`config.mk`:
```
export PLATFORM = ihp-sg13g2
export DESIGN_NAME = io_request_bridge
export DESIGN_NICKNAME = d
export VERILOG_FILES = /design/src/rtl/io_request_bridge.sv
export SDC_FILE = /design/constraint.sdc
export NUM_CORES = 1
export LEC_CHECK = 0
export BUFFER_PORTS_ARGS = -buffer_cell sg13g2_buf_1
export CORE_MARGIN = 20
export CORE_UTILIZATION = 35
export CTS_CLUSTER_DIAMETER = 150
export CTS_CLUSTER_SIZE = 6
export DETAILED_ROUTE_END_ITERATION = 10
export SYNTH_ARGS = -nofsm -noshare
export SYNTH_HDL_FRONTEND = slang
export SYNTH_SLANG_ARGS = --single-unit
export TNS_END_PERCENT = 30
```
`constraint.sdc`:
```
create_clock -name main_clk -period 1.7 [get_ports main_clk]
set_input_delay 0.51 -clock main_clk [delete_from_list [all_inputs] [get_ports main_clk]]
set_output_delay 0.51 -clock main_clk [all_outputs]
set_load 0.01 [all_outputs]
```
`src/rtl/io_request_bridge.sv`:
```
// io_request_bridge
//   Sequencer between the CPU memory port and the IO-mapped device block.
//   Accepts one request at a time (valid/ready). It drives the IO address,
//   control and data lines for exactly one cycle. For reads it waits out the IO
//   block's register pipeline, then returns the read word with a one-cycle
//   response pulse.
//
//   Optional build macro: IO_BRIDGE_VRAM_GUARD_EN. When it is defined, byte
//   writes to VRAM (addr[25:23]==1) are rejected with resp_error.
//
// Ports
//   main_clk, main_rst_n        clock, async active-low reset
//   req_valid/req_ready         request handshake (ready only in IDLE)
//   req_address/write/byte/data request payload
//   resp_valid/resp_data/error  one-cycle completion pulse + read data / error
//   io_address/control/data_out to IO block, non-zero only during ISSUE
//   io_data_in                  read data from IO block
module io_request_bridge #(
  parameter int READ_WAIT = 2
) (
  input  logic        main_clk,
  input  logic        main_rst_n,
  input  logic        req_valid,
  output logic        req_ready,
  input  logic [31:0] req_address,
  input  logic        req_write,
  input  logic        req_byte,
  input  logic [15:0] req_data,
  output logic        resp_valid,
  output logic [15:0] resp_data,
  output logic        resp_error,
  output logic [31:0] io_address,
  output logic [1:0]  io_control,
  output logic [15:0] io_data_out,
  input  logic [15:0] io_data_in
);

  localparam int CW = (READ_WAIT > 2) ? $clog2(READ_WAIT - 1) : 1;

  typedef enum logic [2:0] {IDLE, ISSUE, WAIT, CAPTURE, RESP} state_e;

  state_e         state_q, state_d;
  logic [CW-1:0]  cnt_q, cnt_d;
  logic           wr_q, wr_d;
  // Low while reset is asserted and in the clock edge that ends it. This keeps
  // req_ready at 0 during reset even though the state register already reads
  // IDLE.
  logic           live_q;

  logic [31:0]    io_address_q, io_address_d;
  logic [1:0]     io_control_q, io_control_d;
  logic [15:0]    io_data_out_q, io_data_out_d;
  logic           resp_valid_q, resp_valid_d;
  logic           resp_error_q, resp_error_d;
  logic [15:0]    resp_data_q, resp_data_d;

  logic           accept;
  logic           req_err;

  assign req_ready = (state_q == IDLE) && live_q;
  assign accept    = req_valid && req_ready;

  // Reject anything outside IO space. The guard build also rejects byte
  // writes to VRAM.
  always_comb begin
    req_err = !req_address[31];
`ifdef IO_BRIDGE_VRAM_GUARD_EN
    if (req_write && req_byte && (req_address[25:23] == 3'd1)) req_err = 1'b1;
`endif
  end

  // State register
  always_ff @(posedge main_clk or negedge main_rst_n) begin
    if (!main_rst_n) begin
      state_q <= IDLE;
      cnt_q   <= '0;
      wr_q    <= 1'b0;
      live_q  <= 1'b0;
    end else begin
      state_q <= state_d;
      cnt_q   <= cnt_d;
      wr_q    <= wr_d;
      live_q  <= 1'b1;
    end
  end

  // Next-state logic
  always_comb begin
    state_d = state_q;
    cnt_d   = cnt_q;
    wr_d    = wr_q;
    case (state_q)
      IDLE: begin
        if (accept) begin
          wr_d    = req_write;
          state_d = req_err ? RESP : ISSUE;
        end
      end
      ISSUE: begin
        cnt_d = '0;
        if (wr_q)               state_d = RESP;
        else if (READ_WAIT > 1) state_d = WAIT;
        else                    state_d = CAPTURE;
      end
      WAIT: begin
        if (cnt_q == CW'(READ_WAIT - 2)) state_d = CAPTURE;
        else                             cnt_d   = cnt_q + 1'b1;
      end
      CAPTURE: state_d = RESP;
      RESP:    state_d = IDLE;
      default: state_d = IDLE;
    endcase
  end

  // Output logic. Every output except req_ready is registered. The io_*
  // registers load the request on the accept edge, so they hold the latched
  // address, control and data during ISSUE and read zero in every other state.
  always_comb begin
    io_address_d  = '0;
    io_control_d  = '0;
    io_data_out_d = '0;
    if (accept && !req_err) begin
      io_address_d  = req_address;
      io_control_d  = {req_write, req_byte};
      io_data_out_d = req_byte ? {8'h00, req_data[7:0]} : req_data;
    end
    resp_valid_d = (state_d == RESP);
    resp_error_d = accept && req_err;
    // Byte-read data is already lane-selected by the IO block. It is passed
    // through unmodified.
    resp_data_d  = (state_q == CAPTURE) ? io_data_in : 16'h0000;
  end

  always_ff @(posedge main_clk or negedge main_rst_n) begin
    if (!main_rst_n) begin
      io_address_q  <= '0;
      io_control_q  <= '0;
      io_data_out_q <= '0;
      resp_valid_q  <= 1'b0;
      resp_error_q  <= 1'b0;
      resp_data_q   <= '0;
    end else begin
      io_address_q  <= io_address_d;
      io_control_q  <= io_control_d;
      io_data_out_q <= io_data_out_d;
      resp_valid_q  <= resp_valid_d;
      resp_error_q  <= resp_error_d;
      resp_data_q   <= resp_data_d;
    end
  end

  assign io_address  = io_address_q;
  assign io_control  = io_control_q;
  assign io_data_out = io_data_out_q;
  assign resp_valid  = resp_valid_q;
  assign resp_error  = resp_error_q;
  assign resp_data   = resp_data_q;

endmodule

```
==> reports/results.ini, run 1 <==
[status]
outcome = finished, violations left
violations = max-fanout violations

[routing]
dr_wl_metal4_um = 10
ant_nets = 0
routed_wl_mm = 9.11
route.metal3.wl_mm = 4.20
first_iter_violations = 42
vias_per_cell = 4.53
drc_errors = 0
drtPass1Iterations = 4
avgRoutedWirePerCell_um = 26.3
drt-metal2-wl_mm = 4.90
vias = 1566

[worst_setup_path]
arrival_ns = 0.93
critPathMaxFanout = 5
crit_chain = or2_1 -> nor3_1 -> buf_1
required_ns = 1.19
slowest_stage = dfrbpq_1
r2r_end = io_address[27]
crit_path_end_kind = primary output
reg2reg_depth = 6
cpPeakStageDelay_ns = 0.21
worst-path-buf-inv = 1
reg2reg_slack_ns = 0.54
r2r_start = state_q[1]
worstSetupStartpointType = flip-flop
path_class = reg -> out
crit_family = simple AND/OR/NAND/NOR gates

[finish]
fillers = 713
drive_gt1_share_pct = 8.38
mostFrequentLayoutCell = buf_1
most-common-layout-cells = buf_1, dfrbpq_1, and2_1
final_util_pct = 48.6
area_growth_pct = 34.4
fin_cells = 346
finalNetCount = 409
antenna_cells = 0

[yosys]
synth.top_cells.by_area = dfrbpq_1, and2_1, buf_8, nor2_1, buf_1
yosys.area.top_type = dfrbpq_1
avgSynthCellArea_um2 = 27.0
post_synth_num_cell_types = 18
synth_fp_nets = 234
yosys.area.top_type_share_pct = 79.3
netlist_area_um2 = 4450
ys_seq_area_share_pct = 79.3
syn_inst = 165
ys_seq_elements = 72
synth_warnings = 1

[sta]
hold_viol_final = 0
layout_setup_ws_ns = 0.262
finalSetupViolCount = 0
min_period_ns = 1.44
worstMarginPinSlew_ns = 0.325
setup_tns_ns = 0
finalCritPeriodShare_pct = 84.6
fmax_mhz = 695
rsz0062_at_grt = false
drv_fanout = 1
maxSlewHeadroom_pct = 87.0
fin_worst_skew_ns = 0.00202
maxSlewViolCount = 0

[placed_design]
gp_congestion = 0.587
place_hpwl_mm = 7.68
io_buffers = 137
preCtsSetupSlack_ns = 0.216
dp_cells = 321

[grt]
track_usage_pct = 5.57
metal4_usage_pct = 0
overflow = 0
grt_pass1_vias = 1782
grt_busiest_layer = Metal2
grt_pass1_wl_mm = 13.7
grt_start_max_net_pins = 17
antenna_found_initial = 0
use_metal2_pct = 13.7
use_metal3_pct = 9.15

[floorplanning]
initial_utilization_pct = 36.1
die_w_um = 153
taps = 0
rows = 29
dieArea_um2 = 23300
ios = 138
fp.coreArea_um2 = 12300
die_h_um = 153

[job]
cap_violations = 0

[min_path]
hold_start = resp_valid
hold_path_end = state_q[1]
hp-class = reg -> reg
whs_path_depth = 1

[clock_tree]
cts_made_buffers = 17
cts-root-buf = buf_4
cts_tree = done
cts_resized = 0
clkTransAtPathRegs_ns = 0.03
htreeDepth = 4
ctsHoldBuffers = 0
clock_sinks = 72
cts_buffer_depth = 2
cts_setup_buffers = 0
insertion_delay_ns = 0.32

[power]
p_leak_uw = 0.429
ir_worst_vdd_uv = 5520
power_density_nw_per_um2 = 673

==> final cells by class <==
cell class	instances	area, µm²	share of cell area [%]
multi-input combinational	83	786	13.1
inverter	2	10.9	0.182
timing repair buffer	163	1210	20.3
tie	1	7.26	0.121
clock inverter	8	43.5	0.728
clock buffer	17	392	6.56
sequential	72	3530	59.0
==> sequential cells by signal, summed over array words and instances, names as in the netlist <==
name and cells:
live_q 1, io_control 2, wr_q 1, io_address 32, resp_data 16, state_q 2
io_data_out 16, resp_error 1, resp_valid 1
==> per-layer routing <==
| metal | share of wire (%) | vias up |
|---|---|---|
| Metal1 | - | 930 |
| Metal2 | 54 | 632 |
| Metal3 | 46 | 4 |
| Metal4 | 0.11 | 0 |
| Metal5 | 0 | - |
==> Yosys cell counts (all sizes together) <==
cell type and instances:
and2 65, nand3b 1, buf 7, a21oi 1, and3 1, nand2b 2, dfrbpq 72, tiehi 1
nor2b 2, or2 1, mux2 1, nor4 1, a21o 1, inv 2, nor3 3, nor2 4
==> cells by family (layout without fill, tap and decap cells) <==
logic type      Yosys count  count (layout)  share of synthesized area, %
mux                       1               1                         0.408
compound gates            2               2                         0.490
flops                    72              72                          79.3
buf+inv                   9             190                          2.86
simple gates             80              80                          16.8
other cells               1               1                         0.163
==> worst reg2reg max path, stage by stage, from the launching register on <==
cell and delay, ns:
dfrbpq_1 0.22, nand3b_1 0.22, nor3_2 0.10, buf_2 0.13
buf_2 0.10, buf_1 0.16, and2_1 0.12
==> how the worst max path moves through the flow <==
stage / from / to / depth (start not counted)
finish: state_q[0] / req_ready / 3
global route: state_q[0] / req_ready / 3
CTS: state_q[0] / req_ready / 3
detailed placement: req_valid / io_address[30] / 7
global placement: req_valid / io_address[26] / 6
floorplan: req_valid / io_address[10] / 4
==> where the power goes <==
part	internal (µW)	switching [µW]
logic	154	177
clock network	721	439
registers	2490	38.4
==> stage by stage <==
step	cell area, µm²	power (µW)	hold WS, ns
after floorplan	4450	2740	0.296
after global placement	5530	2880	0.284
after detailed placement	5540	2900	0.287
after CTS	5980	4070	0.298
after global routing	5980	4180	0.292
final	5980	4020	0.305
No activity file was read; power rests on OpenSTA's default activity.
==> run 2: changes to the inputs <==
Settings changed: ABC_AREA set to 1, PLACE_DENSITY set to 0.66.
Clock period 1.7 ns to 1.17 ns, I/O delays scaled along.
==> run 2 against run 1 <==
  * The run still ends with max-fanout violations unresolved
  * Sequential share of layout area down 3.0 points
  * Flip-flop and latch count unchanged
  * Sequential power up 45%
  * Via count up 5.9%
  * Routed wire length up 6.3%
  * Synthesized area up 5.0%
==> reports/results.ini, run 2 <==
[yosys]
synth_ff_type = dfrbpq_1
synth_comb_area_leader = simple AND/OR/NAND/NOR gates
synth_most_common_cell = dfrbpq_1
yosys.area.top_type = dfrbpq_1
synth.top_cells.by_area = dfrbpq_1, nor2b_2, nor2b_1, nor2_2, buf_8
post_synth_num_cell_types = 16  ; -2
ys_seq_elements = 72  ; unchanged
ys_seq_area_share_pct = 75.6  ; -3.8 points
muxShareOfSynthArea_pct = 0  ; -0.41 points
synth_warnings = 1  ; unchanged
synth_fp_nets = 244  ; +4.3%
yosys.area.top_type_share_pct = 75.6  ; -3.8 points
synth_compound_area_share_pct = 0.389  ; -0.10 points
synth_xor_area_share_pct = 0  ; unchanged
yosys.area_share.simple_pct = 20.2  ; +3.4 points
avgSynthCellArea_um2 = 26.7  ; -1.0%
netlist_area_um2 = 4670  ; +5.0%
syn_inst = 175  ; +6.1%
ys_top_cells_by_count = dfrbpq_1, nor2b_2, nor2b_1

[power]
power_density_nw_per_um2 = 950  ; +41%
finalPower_uw = 5980  ; +49%
ir_worst_vdd_uv = 11400  ; +110%
p_leak_uw = 0.437  ; +1.9%

[worst_setup_path]
worstSetupStartpointType = flip-flop
required_ns = 0.82  ; -0.37 ns
crit_path_end_kind = primary output
path_class = reg -> out
arrival_ns = 0.77  ; -0.16 ns
critPathMaxFanout = 2  ; -3

[floorplanning]
die_w_um = 155  ; +1.8%
fp.coreArea_um2 = 12600  ; +2.6%
die_h_um = 155  ; +1.8%
taps = 0  ; unchanged
dieArea_um2 = 24200  ; +3.7%
initial_utilization_pct = 37.0  ; +0.85 points
rows = 29  ; unchanged
ios = 138  ; unchanged

[clock_tree]
htreeDepth = 4  ; unchanged
cts_made_buffers = 17  ; unchanged
cts-root-buf = buf_4
cts_tree = done
insertion_delay_ns = 0.33  ; about the same
clkTransAtPathRegs_ns = 0.03  ; about the same
clock_sinks = 72  ; unchanged
ctsHoldBuffers = 0  ; unchanged
cts_buffer_depth = 2  ; unchanged

[sta]
worstMarginPinSlew_ns = 0.188  ; -0.137 ns
setup_tns_ns = 0  ; unchanged
maxSlewViolCount = 0  ; unchanged
finalSetupViolCount = 0  ; unchanged
fin_worst_skew_ns = 0.00661  ; +0.00459 ns
rsz0062_at_grt = true
fmax_mhz = 894
maxSlewHeadroom_pct = 92.5  ; +5.5 points
finalCritPeriodShare_pct = 95.6
layout_setup_ws_ns = 0.0519  ; -0.210 ns
drv_fanout = 1  ; unchanged
min_period_ns = 1.12
hold_viol_final = 0  ; unchanged

[routing]
drtPass1Iterations = 4  ; unchanged
routed_wl_mm = 9.68  ; +6.3%
drc_errors = 0  ; unchanged
vias_per_cell = 4.60  ; +1.5%
ant_nets = 0  ; unchanged
vias = 1659  ; +5.9%
dr_wl_metal4_um = 35  ; +250%
first_iter_violations = 55  ; +31%
avgRoutedWirePerCell_um = 26.8  ; +1.9%
route.metal3.wl_mm = 4.58  ; +9.1%
drt-metal2-wl_mm = 5.07  ; +3.4%

[grt]
grt_start_max_net_pins = 17  ; unchanged
antenna_found_initial = 0  ; unchanged
track_usage_pct = 5.54  ; -0.038 points
grt_pass1_wl_mm = 13.9  ; +0.95%
overflow = 0  ; unchanged
grt_pass1_vias = 1763  ; -1.1%

[min_path]
hp-class = in -> reg

[placed_design]
preCtsSetupSlack_ns = 0.0860  ; -0.130 ns
place_hpwl_mm = 8.03  ; +4.5%
io_buffers = 137  ; unchanged
gp_congestion = 0.551  ; -6.1%

[finish]
mostFrequentLayoutCell = buf_1
largest_reg_flops = 32  ; unchanged
drive_gt1_share_pct = 24.4  ; +16 points
antenna_cells = 0  ; unchanged
area_growth_pct = 35.0
fillers = 711  ; -0.28%
most-common-layout-cells = buf_1, dfrbpq_1, nor2b_2
finalNetCount = 424  ; +3.7%

[status]
outcome = finished, violations left
violations = max-fanout violations

[job]
cap_violations = 0  ; unchanged

-- run 2: metrics by stage --
step | std cells | hold WS [ns] | util, % | area, µm²
2_1_floorplan | 175 | 0.275 | - | 4670
3_3_place_gp | 331 | 0.289 | 46.1 | 5820
3_5_place_dp | 331 | 0.292 | 46.1 | 5820
4_1_cts | 358 | 0.151 | 49.7 | 6280
5_1_grt | 361 | 0.131 | 49.9 | 6300
6_report | 361 | 0.165 | 49.9 | 6300
-- run 2: layer usage --
layer / part of all wire [%] / global-route usage [%] / vias up
Metal1: - / - / 966
Metal2: 52 / 13.4 / 687
Metal3: 47 / 9.21 / 6
Metal4: 0.36 / 0 / 0
Metal5: 0 / 0 / -
-- run 2: final cells by class --
cell class	instances	area [µm²]	area share [%]
sequential	72	3530	56.0
inverter	5	29.0	0.461
tie	1	7.26	0.115
timing repair buffer	168	1340	21.2
multi-input combinational	90	960	15.2
clock inverter	8	43.5	0.691
clock buffer	17	392	6.22
-- run 2: final timing paths --
| kind | from | end | slack (ns) | depth (start not counted) |
|---|---|---|---|---|
| hold reg to reg | wr_q | wr_q | 0.31 | 2 |
| max in group asynchronous | main_rst_n | io_address[0] | 0.53 | 3 |
| hold / removal | io_data_in[10] | resp_data[10] | 0.17 | 2 |
| setup reg to reg | resp_valid | io_data_out[4] | 0.10 | 7 |
| setup / recovery | live_q | req_ready | 0.05 | 4 |
| min in group asynchronous | main_rst_n | io_address[4] | 0.34 | 1 |
-- run 2: power breakdown --
group	total (µW)	switching [µW]	internal, µW
Combinational	597	319	278
Clock	1710	656	1050
Sequential	3680	45.6	3640
Total	5980	1020	4960
-- run 2: worst max-delay path, cell delays in order, from the launching register on --
cell and delay, ns:
dfrbpq_1 0.18, inv_2 0.03, nor2_2 0.05, and2_1 0.10, buf_2 0.09
-- run 2: kinds of logic after synthesis --
kind of cell / Yosys count
DFF: 72
AOI/OAI and AO/OA: 2
buffers and inverters: 12
and+or+nand+nor: 88
other: 1
-- run 2: what timing repair did --
item | in CTS | in global routing
setup endpoints to repair | 1 | 1
setup buffers | 2 | 3
pin swaps | 2 | 3
gates resized for setup | 3 | 1
==> run 3: changes to the inputs <==
Settings changed: PLACE_DENSITY 0.66 to not set.
Clock period 1.17 ns to 1.1 ns, I/O delays scaled along.
==> run 3 against run 2 <==
  * The flow still finishes with violations (max-fanout violations)
  * Sequential power up 6.5%
  * Setup slack worse by 0.048 ns
  * Global-route usage up 0.15 points
  * Largest power group unchanged
==> reports/results.ini, run 3 (same netlist as run 2, synthesis figures left out) <==
[grt]
grt_pass1_vias = 1833  ; +4.0%
overflow = 0  ; unchanged
grt_pass1_wl_mm = 14.4  ; +3.6%
track_usage_pct = 5.68  ; +0.15 points
antenna_found_initial = 0  ; unchanged
grt_start_max_net_pins = 17  ; unchanged

[placed_design]
io_buffers = 137  ; unchanged
gp_congestion = 0.568  ; +3.0%
placed_cell_area_um2 = 5830  ; about the same
place_hpwl_mm = 7.99  ; -0.47%

[clock_tree]
clkTransAtPathRegs_ns = 0.03  ; about the same
htreeDepth = 4  ; unchanged
cts_buffer_depth = 2  ; unchanged
cts_tree = done
cts-root-buf = buf_4
clock_sinks = 72  ; unchanged
cts_made_buffers = 17  ; unchanged
ctsHoldBuffers = 0  ; unchanged
insertion_delay_ns = 0.33  ; about the same

[routing]
first_iter_violations = 55  ; unchanged
route.metal3.wl_mm = 4.51  ; -1.4%
drtPass1Iterations = 4  ; unchanged
vias_per_cell = 4.55  ; -0.97%
drc_errors = 0  ; unchanged
drt-metal2-wl_mm = 5.14  ; +1.5%
dr_wl_metal4_um = 9  ; -74%
vias = 1652  ; -0.42%
avgRoutedWirePerCell_um = 26.6  ; -0.69%
routed_wl_mm = 9.67  ; -0.14%
ant_nets = 0  ; unchanged

[floorplanning]
die_h_um = 155  ; unchanged
die_w_um = 155  ; unchanged
ios = 138  ; unchanged
fp.coreArea_um2 = 12600  ; unchanged
initial_utilization_pct = 37.0  ; unchanged
rows = 29  ; unchanged
dieArea_um2 = 24200  ; unchanged
taps = 0  ; unchanged

[min_path]
hold_start = io_data_in[9]
hp-class = in -> reg

[finish]
area_growth_pct = 36.0
fillers = 706  ; -0.70%
largest_reg_flops = 32  ; unchanged
final_util_pct = 50.3  ; +0.39 points
design_area_um2 = 6350  ; +0.78%
finalNetCount = 426  ; +0.47%
antenna_cells = 0  ; unchanged
most-common-layout-cells = buf_1, dfrbpq_1, nor2b_2
drive_gt1_share_pct = 24.8  ; +0.42 points
multi_input_area_um2 = 960  ; unchanged
seqCellArea_um2 = 3530  ; unchanged
mostFrequentLayoutCell = buf_1

[sta]
fmax_mhz = 912
maxSlewViolCount = 0  ; unchanged
setup_tns_ns = 0  ; unchanged
rsz0062_at_grt = true
maxSlewHeadroom_pct = 91.0  ; -1.5 points
fin_worst_skew_ns = 0.00498  ; -0.00163 ns
hold_viol_final = 0  ; unchanged
fin_worst_hold_slack_ns = 0.142  ; -0.0232 ns
worstMarginPinSlew_ns = 0.226  ; +0.0379 ns
drv_fanout = 1  ; unchanged
finalCritPeriodShare_pct = 99.7
finalSetupViolCount = 0  ; unchanged
min_period_ns = 1.10

[worst_setup_path]
path_class = reg -> out
required_ns = 0.77  ; -0.05 ns
startpoint = live_q
arrival_ns = 0.77  ; about the same
crit_path_end_kind = primary output
critPathMaxFanout = 2  ; unchanged
worstSetupStartpointType = flip-flop
r2r_start = live_q

[power]
power_density_nw_per_um2 = 1000  ; +5.5%
p_leak_uw = 0.435  ; -0.46%
finalPower_uw = 6370  ; +6.4%
ir_worst_vdd_uv = 11800  ; +3.6%

[job]
cap_violations = 0  ; unchanged

[status]
outcome = finished, violations left
violations = max-fanout violations

run 3: metal layers:
metal	global-route usage (%)	vias to the layer above	part of all wire (%)
Metal1	-	965	-
Metal2	14.0	682	53
Metal3	9.30	5	47
Metal4	0	0	0.093
Metal5	0	-	0
run 3: worst paths after layout:
check,endpoint,slack [ns],cells after the start
worst min register to register,wr_q,0.31,2
max in group asynchronous,io_address[11],0.48,2
worst max-delay path,req_ready,0.004,4
worst min-delay path,resp_data[9],0.14,2
worst max register to register,io_control[0],0.07,9
min in group asynchronous,io_address[6],0.40,2
run 3: stage by stage:
stage / setup slack, ns / instances
floorplan: 0.298 / 175
CTS: -0.00451 / 361
finish: 0.00378 / 363
detailed placement: 0.0566 / 331
global placement: 0.0839 / 331
global route: -0.0474 / 363
run 3: final cells by class:
type                            count  share of cell area [%]
Multi-Input combinational cell     90                    15.1
Timing Repair Buffer              170                    21.9
Tie cell                            1                   0.114
Sequential cell                    72                    55.6
Clock inverter                      8                   0.686
Inverter                            5                   0.457
Clock buffer                       17                    6.17
run 3: timing repair:
| action | CTS | global route |
|---|---|---|
| setup buffers | 5 | 2 |
| cloned | 0 | 0 |
| endpoints found under the setup margin | 1 | 41 |
| hold endpoints to repair | 0 | 0 |
| pin swaps | 2 | 2 |
| gates resized for setup | 4 | 7 |
run 3: worst max-delay path, cell delays in order, from the launching register on:
cell	delay [ns]
dfrbpq_1	0.18
inv_2	0.03
nor2_2	0.05
and2_1	0.09
buf_2	0.09
run 3: where the power goes:
group          internal [µW]  switching (µW)  total, µW
registers               3870            49.1       3920
logic                    309             333        641
clock network           1120             690       1810
